File: src/rtl/sync_fifo_flags_if.sv
// sync_fifo_flags_if: producer/consumer signal bundle for sync_fifo_flags.
interface sync_fifo_flags_if #(
    parameter int ADD_WIDTH  = 5,
    parameter int DATA_WIDTH = 8
);
    logic [DATA_WIDTH-1:0] data_in;
    logic                  Wr_enable;
    logic                  Read_enable;
    logic                  flush;
    logic [DATA_WIDTH-1:0] data_out;
    logic                  data_valid;
    logic                  full;
    logic                  empty;
    logic                  almost_full;
    logic                  almost_empty;
    logic [ADD_WIDTH:0]    count;
    logic                  overflow;
    logic                  underflow;

    modport master (
        output data_in, Wr_enable, Read_enable, flush,
        input  data_out, data_valid, full, empty, almost_full, almost_empty, count, overflow, underflow
    );

    modport slave (
        input  data_in, Wr_enable, Read_enable, flush,
        output data_out, data_valid, full, empty, almost_full, almost_empty, count, overflow, underflow
    );
endinterface

File: src/rtl/sync_fifo_flags.sv
// sync_fifo_flags: single-clock FIFO with optional FWFT read, occupancy count,
// programmable almost flags, sticky error flags and synchronous flush.
module sync_fifo_flags #(
    parameter int ADD_WIDTH  = 5,
    parameter int DATA_WIDTH = 8,
    parameter int FWFT       = 0,
    parameter int AF_THRESH  = 28,
    parameter int AE_THRESH  = 4
) (
    input logic              clk,
    input logic              a_Reset,
    sync_fifo_flags_if.slave bus
);
    localparam int DEPTH = 2 ** ADD_WIDTH;
    localparam logic [ADD_WIDTH:0] ONE     = (ADD_WIDTH + 1)'(1);
    localparam logic [ADD_WIDTH:0] FULL_C  = (ADD_WIDTH + 1)'(DEPTH);
    localparam logic [ADD_WIDTH:0] AF_C    = (ADD_WIDTH + 1)'(AF_THRESH);
    localparam logic [ADD_WIDTH:0] AE_C    = (ADD_WIDTH + 1)'(AE_THRESH);

    generate
        if (AF_THRESH < 1 || AF_THRESH > DEPTH || AE_THRESH < 0 || AE_THRESH >= DEPTH) begin : g_bad_thresh
            $error("sync_fifo_flags: threshold parameters out of range");
        end
    endgenerate

    logic [DATA_WIDTH-1:0] r_mem [DEPTH];
    logic [ADD_WIDTH:0]    r_wr_ptr, r_rd_ptr, r_count, w_count_nxt;
    logic [DATA_WIDTH-1:0] r_dout;
    logic                  r_dv, r_full, r_empty, r_af, r_ae, r_ovf, r_unf;
    logic                  w_rd, w_wr;

    // flush dominates: neither side is accepted in a flush cycle
    assign w_rd = bus.Read_enable & ~r_empty & ~bus.flush;
    assign w_wr = bus.Wr_enable & (~r_full | w_rd) & ~bus.flush;

    always_comb begin
        w_count_nxt = bus.flush      ? '0 :
                      (w_wr & ~w_rd) ? r_count + ONE :
                      (w_rd & ~w_wr) ? r_count - ONE : r_count;
    end

    always_ff @(posedge clk) begin
        if (w_wr) r_mem[r_wr_ptr[ADD_WIDTH-1:0]] <= bus.data_in;
    end

    always_ff @(posedge clk or posedge a_Reset) begin
        if (a_Reset) begin
            r_wr_ptr <= '0;
            r_rd_ptr <= '0;
            r_count  <= '0;
            r_dout   <= '0;
            r_dv     <= 1'b0;
            r_full   <= 1'b0;
            r_empty  <= 1'b1;
            r_af     <= 1'b0;
            r_ae     <= 1'b1;
            r_ovf    <= 1'b0;
            r_unf    <= 1'b0;
        end else begin
            r_wr_ptr <= bus.flush ? '0 : w_wr ? r_wr_ptr + ONE : r_wr_ptr;
            r_rd_ptr <= bus.flush ? '0 : w_rd ? r_rd_ptr + ONE : r_rd_ptr;
            r_count  <= w_count_nxt;
            r_full   <= w_count_nxt == FULL_C;
            r_empty  <= w_count_nxt == '0;
            r_af     <= w_count_nxt >= AF_C;
            r_ae     <= w_count_nxt <= AE_C;
            r_ovf    <= ~bus.flush & (r_ovf | (bus.Wr_enable & r_full & ~w_rd));
            r_unf    <= ~bus.flush & (r_unf | (bus.Read_enable & r_empty));
            r_dv     <= w_rd;
            if (w_rd) r_dout <= r_mem[r_rd_ptr[ADD_WIDTH-1:0]];
        end
    end

    assign bus.data_out     = (FWFT != 0) ? r_mem[r_rd_ptr[ADD_WIDTH-1:0]] : r_dout;
    assign bus.data_valid   = (FWFT != 0) ? ~r_empty : r_dv;
    assign bus.full         = r_full;
    assign bus.empty        = r_empty;
    assign bus.almost_full  = r_af;
    assign bus.almost_empty = r_ae;
    assign bus.count        = r_count;
    assign bus.overflow     = r_ovf;
    assign bus.underflow    = r_unf;
endmodule
File: src/flat_wrapper.sv
// flat-port wrapper written by rule: the top's interface ports become plain ports
module sync_fifo_flags_flat 
#(
    parameter int ADD_WIDTH  = 5,
    parameter int DATA_WIDTH = 8,
    parameter int FWFT       = 0,
    parameter int AF_THRESH  = 28,
    parameter int AE_THRESH  = 4
)
  (clk, a_Reset, bus_data_in, bus_Wr_enable, bus_Read_enable, bus_flush, bus_data_out, bus_data_valid, bus_full, bus_empty, bus_almost_full, bus_almost_empty, bus_count, bus_overflow, bus_underflow);
  sync_fifo_flags_if #(.ADD_WIDTH(ADD_WIDTH), .DATA_WIDTH(DATA_WIDTH)) bus_i ();
  input logic clk;
  input logic a_Reset;
  input wire logic [$bits(bus_i.data_in)-1:0] bus_data_in;
  input wire logic [$bits(bus_i.Wr_enable)-1:0] bus_Wr_enable;
  input wire logic [$bits(bus_i.Read_enable)-1:0] bus_Read_enable;
  input wire logic [$bits(bus_i.flush)-1:0] bus_flush;
  output wire logic [$bits(bus_i.data_out)-1:0] bus_data_out;
  output wire logic [$bits(bus_i.data_valid)-1:0] bus_data_valid;
  output wire logic [$bits(bus_i.full)-1:0] bus_full;
  output wire logic [$bits(bus_i.empty)-1:0] bus_empty;
  output wire logic [$bits(bus_i.almost_full)-1:0] bus_almost_full;
  output wire logic [$bits(bus_i.almost_empty)-1:0] bus_almost_empty;
  output wire logic [$bits(bus_i.count)-1:0] bus_count;
  output wire logic [$bits(bus_i.overflow)-1:0] bus_overflow;
  output wire logic [$bits(bus_i.underflow)-1:0] bus_underflow;
  assign bus_i.data_in = bus_data_in;
  assign bus_i.Wr_enable = bus_Wr_enable;
  assign bus_i.Read_enable = bus_Read_enable;
  assign bus_i.flush = bus_flush;
  assign bus_data_out = bus_i.data_out;
  assign bus_data_valid = bus_i.data_valid;
  assign bus_full = bus_i.full;
  assign bus_empty = bus_i.empty;
  assign bus_almost_full = bus_i.almost_full;
  assign bus_almost_empty = bus_i.almost_empty;
  assign bus_count = bus_i.count;
  assign bus_overflow = bus_i.overflow;
  assign bus_underflow = bus_i.underflow;
  sync_fifo_flags #(.ADD_WIDTH(ADD_WIDTH), .DATA_WIDTH(DATA_WIDTH), .FWFT(FWFT), .AF_THRESH(AF_THRESH), .AE_THRESH(AE_THRESH)) u_core (.clk(clk), .a_Reset(a_Reset), .bus(bus_i));
endmodule
File: config.mk
export PLATFORM = ihp-sg13g2
export DESIGN_NAME = sync_fifo_flags_flat
export DESIGN_NICKNAME = d
export VERILOG_FILES = /design/src/rtl/sync_fifo_flags_if.sv /design/src/rtl/sync_fifo_flags.sv /design/src/flat_wrapper.sv
export SDC_FILE = /design/constraint.sdc
export NUM_CORES = 1
export LEC_CHECK = 0
export BUFFER_PORTS_ARGS = -buffer_cell sg13g2_buf_4
export CAP_MARGIN = 20
export CORE_MARGIN = 20
export CORE_UTILIZATION = 30
export CTS_CLUSTER_SIZE = 5
export DETAILED_ROUTE_END_ITERATION = 7
export PLACE_DENSITY = 0.5
export SLEW_MARGIN = 20
export SYNTH_ARGS = -nofsm -noshare
export SYNTH_HDL_FRONTEND = slang
export SYNTH_SLANG_ARGS = --single-unit
File: constraint.sdc
create_clock -name clk -period 2.8 [get_ports clk]
set_input_delay 0.28 -clock clk [delete_from_list [all_inputs] [get_ports clk]]
set_output_delay 0.28 -clock clk [all_outputs]
set_load 0.03 [all_outputs]
# ---- Word level (Yosys, flattened, before mapping)
# Memories as Yosys holds them, arrays and structs flattened. A register that Yosys moved wholly into a read port is not among the register bits.
# Index checks and enable logic that the tools add are counted.
dict set report word_totals {
  mem_count 1
  elab_cells 49
  inputBits 13
  mem_bits_rw 256
  output_inout_bits 21
  regBits 25
  latch_bits 0
  rom_bits 0
}
# memory words word_bits read_ports rd_clocked_by_memory_dff write_ports line_no
set memory_table {}
lappend memory_table {u_core.r_mem 32 8 1 1 1 sync_fifo_flags.sv:26} ;# logic [DATA_WIDTH-1:0] r_mem [DEPTH];
dict set report classes {
  n_shift 0
  n_reduce_logical 3
  eq_ne 1
  magnitude_cmp 2
  mul 0
  add_sub_neg 4
  n_div 0
  n_bitwise 19
  n_mux 9
}
# op n
set ops {}
lappend ops {{$mux 6} 7}
lappend ops {{$add 6x1->6 const B} 3}
lappend ops {{$and 1x1->1} 11}
lappend ops {{$eq 6x6->1 const B} 1}
lappend ops {{$ge 6x5->1 const B} 1}
lappend ops {{$le 6x3->1 const B} 1}
lappend ops {{$logic_not 6->1} 1}
lappend ops {{$sub 6x1->6 const B} 1}
lappend ops {{$not 1->1} 5}
lappend ops {{$reduce_bool 2->1} 2}
lappend ops {{$or 1x1->1} 3}
lappend ops {{$mux 1} 2}

# ---- Depth between registers and ports, before layout
dict set report depth {
  depth_word 12
  mapped_depth 9
  mapped_depth_nobuf 6
}

# ---- Worst setup path after synthesis
# Ideal clock, no wire load.
dict set report synth_path {
  path_type {input to register}
  startpoint {in bus_Read_enable}
  endpoint {mem u_core.r_mem[4][0]}
  setup_slack_ps 1426
  t_required_ps 2678
  setup_ps 122
  n_path_buf 4
  arrival_time_ps 1252
  stages 9
  cell_sequence {buf_8 nand2_2 a21o_1 buf_8 or4_1 buf_2 nor3_2 buf_8 mux2_1}
}
dict set report synth_via {
  elab_chain_len 7
}
# item line_no
set synth_lines {}
lappend synth_lines {{start, declared} flat_wrapper.sv:16} ;# input wire logic [$bits(bus_i.Read_enable)-1:0] bus_Read_enable;
lappend synth_lines {{$and 1x1->1 (2 in series)} sync_fifo_flags.sv:33} ;# assign w_rd = bus.Read_enable & ~r_empty & ~bus.flush;
lappend synth_lines {{$or 1x1->1} sync_fifo_flags.sv:34} ;# assign w_wr = bus.Wr_enable & (~r_full | w_rd) & ~bus.flush;
lappend synth_lines {{$and 1x1->1 (2 in series)} sync_fifo_flags.sv:34}
lappend synth_lines {{$mux 1} sync_fifo_flags.sv:43} ;# if (w_wr) r_mem[r_wr_ptr[ADD_WIDTH-1:0]] <= bus.data_in;
lappend synth_lines {{$mux 1 (implied by the code)} sync_fifo_flags.sv:43}
lappend synth_lines {{end, declared} sync_fifo_flags.sv:26}
# No other way between the ends.

# ---- Worst setup path after layout
dict set report layout_path {
  startpoint {reg u_core.r_empty (netlist: u_core.bus.empty)}
  endpoint {mem u_core.r_mem[23][1]}
}
dict set report layout_via {
  elab_chain_len 8
}
# item line_no
set layout_lines {}
lappend layout_lines {{start, declared} sync_fifo_flags.sv:29} ;# logic r_dv, r_full, r_empty, r_af, r_ae, r_ovf, r_unf;
lappend layout_lines {{start signal, assigned} sync_fifo_flags.sv:54} ;# r_empty <= 1'b1;
lappend layout_lines {{start signal, assigned} sync_fifo_flags.sv:64} ;# r_empty <= w_count_nxt == '0;
lappend layout_lines {{$not 1->1} --}
lappend layout_lines {{$and 1x1->1 (2 in series)} sync_fifo_flags.sv:33}
lappend layout_lines {{$or 1x1->1} sync_fifo_flags.sv:34}
lappend layout_lines {{$and 1x1->1 (2 in series)} sync_fifo_flags.sv:34}
lappend layout_lines {{$mux 1} sync_fifo_flags.sv:43}
lappend layout_lines {{$mux 1 (implied by the code)} sync_fifo_flags.sv:43}
# No other way between the ends.

==> results.cfg <==
[setup_path]
cp-start-kind = flip-flop
regToRegSetupSlack_ns = 0.82
regToRegEndpoint = u_core.r_mem[23][1]
setup.worst_path.end = u_core.r_mem[23][1]
cp_slowest_cell = nor2_1
path_class = flip-flop to flip-flop
timing.rr.start = u_core.bus.empty
critPathMaxStageDelay_ns = 0.55
crit_arrival_ns = 2.16
end_kind = flip-flop
required_ns = 2.98
crit_start = u_core.bus.empty
rr_worst_depth = 6
cp_max_fo = 8
crit_chain = nand2_2, a21o_1, buf_1, or4_1, nor2_1, mux2_1

[floorplan]
rows = 75
dieArea_sq_um = 108000
io_pins = 34
start_util_pct = 30.6
fp.dieH_um = 328
die_width_um = 328
coreArea_sq_um = 81600
n_tap_cell = 0

[sta]
max_freq_mhz = 505
drv_slew = 0
finalHoldViolations = 0
fin_crit_sh_pct = 70.7
drv_fanout = 1
finalCriticalPeriod_ns = 1.98
finalSetupTns_ns = 0
rsz0062_at_grt = no
tightest_slew_ns = 0.698
slew_headroom_pct = 72.1
setup_viol = 0
clock_skew_ns = 0.00550

[cts]
clk_latency_ns = 0.31
clkSinkCount = 287
post_cts.repair.setup_buffers = 0
max-clock-path-buffers = 3
cts_resized = 0
ctsHoldBuffers = 0
tritoncts.num_buffers = 75
root_buffer = buf_16
clk_pin_slew_worst_paths_ns = 0.02
cts_tree = done
h-tree-depth = 4

[finish]
fillCellCount = 4855
drive_above_1_share_pct = 9.68
n_antenna_cell = 0
nNetsFinal = 1320
syn2layout_area_growth_pct = 21.8

[job]
cap_violations = 0

[logic_synthesis]
ys_seq_area_share_pct = 56.3
ys_ff_latch = 287
synth_cell_types = 35
syn_area_sq_um = 25000
netlist.top_cell.by_area = dfrbpq_1
yosys_warnings = 1
synth_area_leaders = dfrbpq_1 (56%), mux2_1 (20%), mux4_1 (9.9%)
synth_area_per_cell_sq_um = 25.7
synth_top_area_share_pct = 56.3
synth_cells = 971

[drt]
drt_iter0_drc = 355
wire_per_inst_um = 36.9
via_per_inst = 6.04
drc = 0
vias = 7922
drt-total-wl_um = 48500
dr.pass1.iters = 4
antenna_left = 0

[power]
power_mw = 13.2
ir_worst_vdd_mv = 8.96
p_per_area_nw_per_um2 = 433
leakagePower_nw = 3430

[global_route]
grt_pass1_wl_um = 71000
grt_pass1_vias = 8912
antenna_found_initial = 0
grt_usage_pct = 5.98
grt.overflow.total = 0
grt_max_degree = 17

[outcome]
status = complete, but fails checks
violations = max-fanout violations

[place]
gp_congestion = 0.461
hpwl_um = 35500
placement.io_buffers = 33

[worst_hold_path]
hp-class = input pin to flip-flop
==> power by group <==
part	total, mW	internal [mW]	switching [mW]
registers	6.19	6.03	0.159
clock network	5.80	4.21	1.59
logic	1.18	0.608	0.577
==> synth_stat cells <==
cell	n
nor4_2	5
xnor2_1	8
nand4_1	2
dfrbpq_1	287
nor3_1	10
and3_1	2
a221oi_1	6
a21oi_1	9
nor3_2	1
o21ai_1	18
nor2b_1	6
xor2_1	4
mux2_1	278
buf_8	5
or4_1	3
nor2_2	3
nor4_1	9
a22oi_1	6
nand3_1	9
buf_4	37
nor2_1	32
or3_1	12
buf_1	55
or2_1	5
a21o_1	5
mux4_1	65
nand2_2	1
nand2_1	35
inv_1	17
buf_2	13
nand2b_1	15
and2_1	4
nand3b_1	2
and4_1	1
tiehi	1
==> kinds of logic after synthesis <==
| kind of cell | share of synthesized area [%] |
|---|---|
| AO/OA/AOI/OAI | 1.84 |
| XOR/XNOR | 0.698 |
| buffers and inverters | 5.07 |
| flip-flops | 56.3 |
| multiplexers | 30.1 |
| other | 0.0291 |
| AND/OR/NAND/NOR | 5.93 |
==> metal layers <==
metal	wire length, um	up-vias	GRT usage, %
Metal1	-	4220	-
Metal2	24800	3628	13.9
Metal3	22900	74	10.4
Metal4	734	0	0.0316
Metal5	0	-	0
==> per-stage QoR <==
| stage | area (sq um) | cells | hold slack, ns | worst slack [ns] | utilization (%) |
|---|---|---|---|---|---|
| after floorplan | 26800 | 1226 | 0.297 | 1.43 | - |
| after global placement | 26700 | 1230 | 0.278 | 0.680 | 32.7 |
| after detailed placement | 26700 | 1230 | 0.283 | 0.751 | 32.7 |
| after CTS | 30400 | 1312 | 0.0870 | 0.814 | 37.3 |
| after global routing | 30400 | 1312 | 0.0834 | 0.714 | 37.3 |
| final | 30400 | 1312 | 0.131 | 0.820 | 37.3 |
==> worst max-delay path, delay by kind of cell (launching register included) <==
family | cells | cell delay (ns)
AND/OR/NAND/NOR | 3 | 0.94
multiplexers | 1 | 0.29
flip-flops | 1 | 0.24
AO/OA/AOI/OAI | 1 | 0.20
buffers and inverters | 1 | 0.18
==> worst min path at each step <==
stage                    startpoint                    to  slack (ns)  depth (start not counted)
2_1_floorplan   u_core.r_mem[14][0]   u_core.r_mem[14][0]        0.30                          1
3_3_place_gp   u_core.bus.underflow  u_core.bus.underflow        0.28                          2
3_5_place_dp   u_core.bus.underflow  u_core.bus.underflow        0.28                          2
4_1_cts                   bus_flush   u_core.bus.overflow        0.09                          2
5_1_grt                   bus_flush   u_core.bus.overflow        0.08                          2
6_report                  bus_flush   u_core.bus.overflow        0.13                          2
==> final cells by class <==
class / instances / area, sq um / share of cell area (%)
tie cells: 256 / 1860 / 6.11
flip-flops and latches: 287 / 14100 / 46.2
multi-input cells: 556 / 9640 / 31.7
inverters: 17 / 92.5 / 0.304
repair buffers: 114 / 1070 / 3.52
clock buffers: 82 / 3700 / 12.2
==> cell usage in the layout (no fill, tap or decap), types with 3 or more instances in the layout <==
| master | n |
|---|---|
| inv_1 | 17 |
| nand2b_1 | 15 |
| xnor2_1 | 8 |
| nor2b_1 | 6 |
| tiehi | 256 |
| nor4_2 | 5 |
| a22oi_1 | 6 |
| nand2_1 | 35 |
| nor2_2 | 3 |
| a21oi_1 | 9 |
| buf_4 | 33 |
| nor4_1 | 9 |
| nor3_1 | 10 |
| or4_1 | 3 |
| mux2_1 | 278 |
| o21ai_1 | 18 |
| or2_1 | 5 |
| buf_1 | 79 |
| mux4_1 | 65 |
| a221oi_1 | 6 |
| nand3_1 | 9 |
| or3_1 | 12 |
| buf_16 | 81 |
| a21o_1 | 5 |
| nor2_1 | 32 |
| and2_1 | 4 |
| dfrbpq_1 | 287 |
| xor2_1 | 4 |
==> state kept, by name (all words and copies together) (netlist names) <==
signal	count
u_core.bus.overflow	1
u_core.bus.almost_empty	1
u_core.bus.count	6
u_core.r_rd_ptr	5
u_core.r_wr_ptr	5
u_core.r_mem	256
u_core.bus.underflow	1
u_core.bus.data_out	8
u_core.bus.empty	1
u_core.bus.full	1
u_core.bus.data_valid	1
u_core.bus.almost_full	1
No activity file was read; power rests on OpenSTA's default activity.
